[src/rtl/cpu_pkg.sv]
// cpu_pkg: shared next-PC op encodings, fetch PC FSM states and default vectors
package cpu_pkg;
  localparam logic [2:0] NPC_SEQ  = 3'b000;
  localparam logic [2:0] NPC_BR   = 3'b001;
  localparam logic [2:0] NPC_JAL  = 3'b010;
  localparam logic [2:0] NPC_JR   = 3'b011;
  localparam logic [2:0] NPC_J    = 3'b100;
  localparam logic [2:0] NPC_ERET = 3'b101;
  localparam logic [31:0] RESET_VEC_DEF = 32'h0000_3000;
  localparam logic [31:0] EXC_VEC_DEF   = 32'h0000_4180;
  typedef enum logic {RUN, PEND} pc_state_e;
endpackage

[src/rtl/pc_target_calc.sv]
// pc_target_calc: combinational redirect decode and target address computation
module pc_target_calc
  import cpu_pkg::*;
#(
  parameter int ADDR_W = 32
) (
  input  logic [2:0]        npc_op_i,
  input  logic              br_taken_i,
  input  logic [ADDR_W-1:0] redir_pc4_i,
  input  logic [15:0]       imm16_i,
  input  logic [25:0]       idx26_i,
  input  logic [ADDR_W-1:0] rs_i,
  input  logic [ADDR_W-1:0] epc_i,
  output logic [ADDR_W-1:0] target_o,
  output logic              redirect_o
);
  logic [ADDR_W-1:0] br_off;
  // word offset sign-extended to the full PC width
  always_comb br_off = {{(ADDR_W-18){imm16_i[15]}}, imm16_i, 2'b00};
  // select target by op; ops 110/111 are sequential and never redirect
  always_comb begin
    target_o = (npc_op_i == NPC_BR) ? redir_pc4_i + br_off :
               (npc_op_i == NPC_JAL || npc_op_i == NPC_J) ? {redir_pc4_i[ADDR_W-1:28], idx26_i, 2'b00} :
               (npc_op_i == NPC_ERET) ? epc_i : rs_i;
    redirect_o = (npc_op_i == NPC_BR && br_taken_i) || npc_op_i inside {NPC_JAL, NPC_JR, NPC_J, NPC_ERET};
  end
endmodule

[src/rtl/pc_gen.sv]
// pc_gen: fetch PC register with stall hold, pending-redirect buffer, exception entry and eret.
// Optional PC_GEN_ALIGN_CHECK_EN: misaligned redirect targets raise an alignment exception.
module pc_gen
  import cpu_pkg::*;
#(
  parameter int          ADDR_W    = 32,
  parameter logic [31:0] RESET_VEC = RESET_VEC_DEF,
  parameter logic [31:0] EXC_VEC   = EXC_VEC_DEF
) (
  input  logic              clk,
  input  logic              rst_n,
  input  logic              stall_i,
  input  logic [2:0]        npc_op_i,
  input  logic              br_taken_i,
  input  logic [ADDR_W-1:0] redir_pc4_i,
  input  logic [15:0]       imm16_i,
  input  logic [25:0]       idx26_i,
  input  logic [ADDR_W-1:0] rs_i,
  input  logic              exc_req_i,
  input  logic [ADDR_W-1:0] exc_pc_i,
  output logic [ADDR_W-1:0] pc_o,
  output logic [ADDR_W-1:0] pc4_o,
  output logic [ADDR_W-1:0] epc_o,
  output logic              pend_o
`ifdef PC_GEN_ALIGN_CHECK_EN
  ,
  output logic              align_exc_o
`endif
);
  localparam logic [ADDR_W-1:0] RST_PC = ADDR_W'(RESET_VEC);
  localparam logic [ADDR_W-1:0] EXC_PC = ADDR_W'(EXC_VEC);
  pc_state_e state_q, state_d;
  logic [ADDR_W-1:0] pc_q, pc_d, epc_q, epc_d, tgt_q, tgt_d, target, load_tgt;
  logic redirect, load;
`ifdef PC_GEN_ALIGN_CHECK_EN
  logic align_q, align_d;
  assign align_exc_o = align_q;
`endif
  pc_target_calc #(.ADDR_W(ADDR_W)) u_calc (
    .npc_op_i   (npc_op_i),
    .br_taken_i (br_taken_i),
    .redir_pc4_i(redir_pc4_i),
    .imm16_i    (imm16_i),
    .idx26_i    (idx26_i),
    .rs_i       (rs_i),
    .epc_i      (epc_q),
    .target_o   (target),
    .redirect_o (redirect)
  );
  assign pc_o   = pc_q;
  assign pc4_o  = pc_q + ADDR_W'(4);
  assign epc_o  = epc_q;
  assign pend_o = (state_q == PEND);
  // next-state: exception > pending release > redirect > capture under stall > sequential > hold
  always_comb begin
    state_d  = state_q;
    pc_d     = pc_q;
    epc_d    = epc_q;
    tgt_d    = tgt_q;
`ifdef PC_GEN_ALIGN_CHECK_EN
    align_d  = 1'b0;
`endif
    load     = !stall_i && (state_q == PEND || redirect);
    load_tgt = (state_q == PEND) ? tgt_q : target;
    if (exc_req_i) begin
      pc_d    = EXC_PC;
      epc_d   = exc_pc_i;
      tgt_d   = '0;
      state_d = RUN;
    end else if (load) begin
      state_d = RUN;
      pc_d    = load_tgt;
`ifdef PC_GEN_ALIGN_CHECK_EN
      if (load_tgt[1:0] != 2'b00) begin
        pc_d    = EXC_PC;
        epc_d   = load_tgt;
        align_d = 1'b1;
      end
`endif
    end else if (redirect && state_q == RUN) begin
      tgt_d   = target;
      state_d = PEND;
    end else if (!stall_i) begin
      pc_d = pc_q + ADDR_W'(4);
    end
  end
  // architectural state registers
  always_ff @(posedge clk or negedge rst_n) begin
    if (!rst_n) begin
      state_q <= RUN;
      pc_q    <= RST_PC;
      epc_q   <= '0;
      tgt_q   <= '0;
`ifdef PC_GEN_ALIGN_CHECK_EN
      align_q <= 1'b0;
`endif
    end else begin
      state_q <= state_d;
      pc_q    <= pc_d;
      epc_q   <= epc_d;
      tgt_q   <= tgt_d;
`ifdef PC_GEN_ALIGN_CHECK_EN
      align_q <= align_d;
`endif
    end
  end
endmodule

[config.mk]
export PLATFORM = asap7
export DESIGN_NAME = pc_gen
export DESIGN_NICKNAME = d
export VERILOG_FILES = /design/src/rtl/cpu_pkg.sv /design/src/rtl/pc_target_calc.sv /design/src/rtl/pc_gen.sv
export SDC_FILE = /design/constraint.sdc
export NUM_CORES = 1
export LEC_CHECK = 0
export BUFFER_PORTS_ARGS = -buffer_cell BUFx2_ASAP7_75t_R
export CAP_MARGIN = 20
export CORE_ASPECT_RATIO = 2
export CORE_MARGIN = 0.5
export CORE_UTILIZATION = 42
export CORNER = WC
export DETAILED_ROUTE_END_ITERATION = 7
export GPL_TIMING_DRIVEN = 0
export PLACE_DENSITY_LB_ADDON = 0.1
export SKIP_CTS_REPAIR_TIMING = 1
export SLEW_MARGIN = 5
export SYNTH_ARGS = -nofsm -noshare
export SYNTH_HDL_FRONTEND = slang
export SYNTH_SLANG_ARGS = --single-unit
[constraint.sdc]
# times in ps, capacitances in fF
create_clock -name clk -period 1865 [get_ports clk]
set_clock_uncertainty 20 [all_clocks]
set_input_delay 373 -clock clk [delete_from_list [all_inputs] [get_ports clk]]
set_output_delay 373 -clock clk [all_outputs]
set_load 2 [all_outputs]
==> results.md <==
- The run finished with clean final reports.
- The final number of max-transition violations is 0.
- Summed over all cells, the static leakage comes to 1730 nW.
- TritonCTS built the clock tree.
- The via count of the first global-routing pass was 11,210.
- Clock tree synthesis inserted a total of 9 buffers.
- The commonest register cell after synthesis is DFFASRHQNx1_ASAP7_75t_R.
- Setup repair after global routing left no endpoint under its margin.
- The overall power of the completed layout is 148.4 uW.
- The cell count after synthesis is 1,103.
- The M3 routed wirelength is 2114 um.
- In this run the worst path has a maximum fanout of 7.
- After legalization and detailed placement, the total HPWL measured 3447 um.
- The final layout contains 1,589 nets.
- For this run, design rule violations remaining after detail routing come to 0.
- The number of buffers on the longest clock path is 2.
- The number of diodes is 0.
- The core region is 328.3 sq um.
- For this run, asynchronously set or reset flops after synthesis account for 100.0%.
- The detailed-route via count is 12,450.
- Measured against its own limit, the worst slew margin works out to 53.00%.
- The startpoint identified for the worst register-to-register timing path is pc_o[2].
- Setup violations remaining at the end of the flow were counted as 0.
- The clock net in this run drives a total of 97 sinks.
- The initial core utilization is 42.27%.
- After detailed routing, the M4 layer carries 543 um of wire.
- The post-route netlist has 47.34% of its cells at a drive strength greater than 1.
- The critical path is of the register to output port type.
- The initial DRC count is 300.
- The worst setup path is launched from a register.
- The all-layer global routing usage is 13.74%.
- For the final routed database, the setup TNS stands at 0 ps.
- In this run the worst setup path terminates at pc4_o[31].
- For this block, wires on M2 add up to 1510 um.
- Across the run, the number of max-cap violations was 0.
- The proportion of synthesized chip area in sequential cells is 26.50%.
- Compared with the post-synthesis result, the final layout area differs by 21.41%.
- Dividing total power by cell area gives a power density of 881.1 nW/um^2.
- Data arrives at the worst endpoint at 719 ps.
- The die covers 369.9 sq um.
- The floorplan row count is 95.
- STA classifies the critical path endpoint as an output port.
- The total wire length after detailed routing is 4269 um.
- The path class of the tightest hold or removal check is register to register.
- The global-route wire length before repair is 6267 um.
- The H-tree level count is 3.
- The count of unique library cells instantiated by Yosys is 40.
- The final critical-path share of the clock period is 59.65%.
- For this run, the number of Yosys warnings is 1.
- The average wire per standard cell is 2.608 um.
- The clock transition time at the flip-flop clock pins of the worst setup and hold paths is 31 ps.
- The placer congestion estimate is 0.5973.
- The number of I/O pins is 243.
- The later pin in the worst-skew pair is clocked with a latency of 83 ps.
- The cell chosen for the clock root is BUFx8_ASAP7_75t_R.
- The critical path data required time is 1472 ps.
- The worst-case IR drop observed on VDD is 0.0003865 V.
- Once detail routing completed, the nets flagged for antenna violations numbered 0.
- The actual transition at the worst max-transition pin is 150.4 ps.
- After synthesis the netlist holds a flip-flop and latch count of 97.
- The total overflow left after global routing is 0.
- The maximum number of pins on one net before global-route repair is 36.
- Counting cells, the worst reg-to-reg path comes to 9.
- The final number of hold-violating endpoints came to 0.
- The average cell area after synthesis is 0.1258 sq um.
- The endpoint identified for the worst register-to-register timing path is pc_o[29].
- Static timing analysis puts the maximum clock frequency at 0.8990 GHz.
- In this run the cell area of the synthesized design comes to 138.8 sq um.
- The die is 26.70 um tall.
- Input and output buffers added on the ports amount to 230.
- The first element of the critical path is pc_o[2].
- The register-to-register setup slack is 1153 ps.
- The pre-antenna-repair detailed-routing pass consisted of 4 iterations.
- In the routed layout, each cell is associated on average with a via count of 7.605.
- The worst path in the final design needs a cycle of 1112 ps, including I/O delays and setup.
- The die outline width is 13.85 um.
cell usage after synthesis (all sizes together), types with 12 or more instances:
cell type | number | area share [%]
NAND2 | 59 | 3.7
OR4 | 19 | 1.4
AOI211 | 16 | 2.0
OR3 | 29 | 1.8
INV | 108 | 3.4
BUF | 101 | 5.3
OA211 | 45 | 3.8
DFFASRHQN | 97 | 26
OA222 | 15 | 1.9
AOI21 | 14 | 1.2
XNOR2 | 44 | 5.1
AND3 | 25 | 1.6
AO22 | 12 | 1.1
OAI21 | 26 | 2.2
OR2 | 24 | 1.5
OAI22 | 12 | 1.3
NOR2 | 33 | 2.1
XOR2 | 30 | 3.5
AO221 | 18 | 1.9
OA21 | 33 | 2.4
AO21 | 132 | 8.3
AO32 | 23 | 1.9
AND4 | 13 | 0.96
AND2 | 103 | 6.5
worst min path at each step:
| stage | start | to | slack [ps] | cells after the start |
|---|---|---|---|---|
| 2_1_floorplan | tgt_q[19] | tgt_q[19] | 58 | 1 |
| 3_3_place_gp | tgt_q[11] | tgt_q[11] | 61 | 1 |
| 3_5_place_dp | tgt_q[11] | tgt_q[11] | 63 | 1 |
| 4_1_cts | tgt_q[11] | tgt_q[11] | 63 | 1 |
| 5_1_grt | tgt_q[11] | tgt_q[11] | 65 | 1 |
| 6_report | tgt_q[22] | tgt_q[22] | 63 | 1 |
power breakdown:
group | leakage, nW | switching, mW | total, mW | internal, mW
sequential | 208 | 0.00296 | 0.0424 | 0.0392
combinational | 1480 | 0.0362 | 0.0714 | 0.0338
clock | 42.6 | 0.0197 | 0.0346 | 0.0149
total | 1730 | 0.0588 | 0.148 | 0.0879
through the flow:
stage / setup WS (ps) / cells / hold slack, ps / instance area, sq um / util (%)
final: 752.6 / 1637 / 63.31 / 168.5 / 51.32
after global placement: 847.5 / 1619 / 61.39 / 165.3 / 50.34
after global routing: 726.6 / 1637 / 64.62 / 168.5 / 51.32
after floorplan: 907.3 / 1199 / 57.63 / 143.0 / -
after CTS: 753.0 / 1637 / 62.85 / 168.5 / 51.32
after detailed placement: 846.7 / 1621 / 63.09 / 166.0 / 50.55
critical path: stages, from the launching register on:
cell	delay (ps)
DFFASRHQNx1_ASAP7_75t_R	129
OR5x1_ASAP7_75t_R	95
OR5x1_ASAP7_75t_R	108
OR3x1_ASAP7_75t_R	83
OR3x1_ASAP7_75t_R	75
OR4x1_ASAP7_75t_R	71
XNOR2x1_ASAP7_75t_R	36
BUFx2_ASAP7_75t_R	36
final cells by class:
class	instances	area, sq um
Multi-Input combinational cell	796	89.86
Tie cell	97	4.243
Tap cell	190	5.540
Timing Repair Buffer	232	17.45
Fill cell	1855	159.8
Buffer	101	7.363
Clock buffer	9	1.575
Sequential cell	97	36.77
Inverter	108	4.724
Clock inverter	7	0.9477
cell usage in the layout (no fill, tap or decap), drive strengths merged, types with 24 or more instances in the layout:
master | Yosys | layout
TIEHI | 1 | 97
AO21 | 132 | 132
OA211 | 45 | 45
OR2 | 24 | 24
INV | 108 | 114
AND3 | 25 | 25
AND2 | 103 | 103
XOR2 | 30 | 30
OAI21 | 26 | 26
BUF | 101 | 342
NOR2 | 33 | 33
DFFASRHQN | 97 | 97
NAND2 | 59 | 59
OA21 | 33 | 33
OR3 | 29 | 29
XNOR2 | 44 | 44
cell families (layout without fill, tap and decap cells):
family,Yosys count,after routing,share of synthesized area (%)
xor gates and xnor gates,74,74,8.564
DFF,97,97,26.50
and+or+nand+nor,319,319,20.93
AOI/OAI and AO/OA,394,394,34.36
adders and majority gates,9,9,0.9036
other,1,97,0.03152
buffers and inverters,209,457,8.711
state kept, by name (all words and copies together) (netlist names):
| register | cells |
|---|---|
| tgt_q | 32 |
| pc_o | 32 |
| epc_o | 32 |
| pend_o | 1 |
per-layer routing:
layer | share of wire, % | track usage, %
M7 | 0 | 0
M6 | 0 | 0
M5 | 2.4 | 2.495
M4 | 13 | 4.622
M3 | 50 | 28.78
M2 | 35 | 31.00
(Power assumes the default switching activity.)
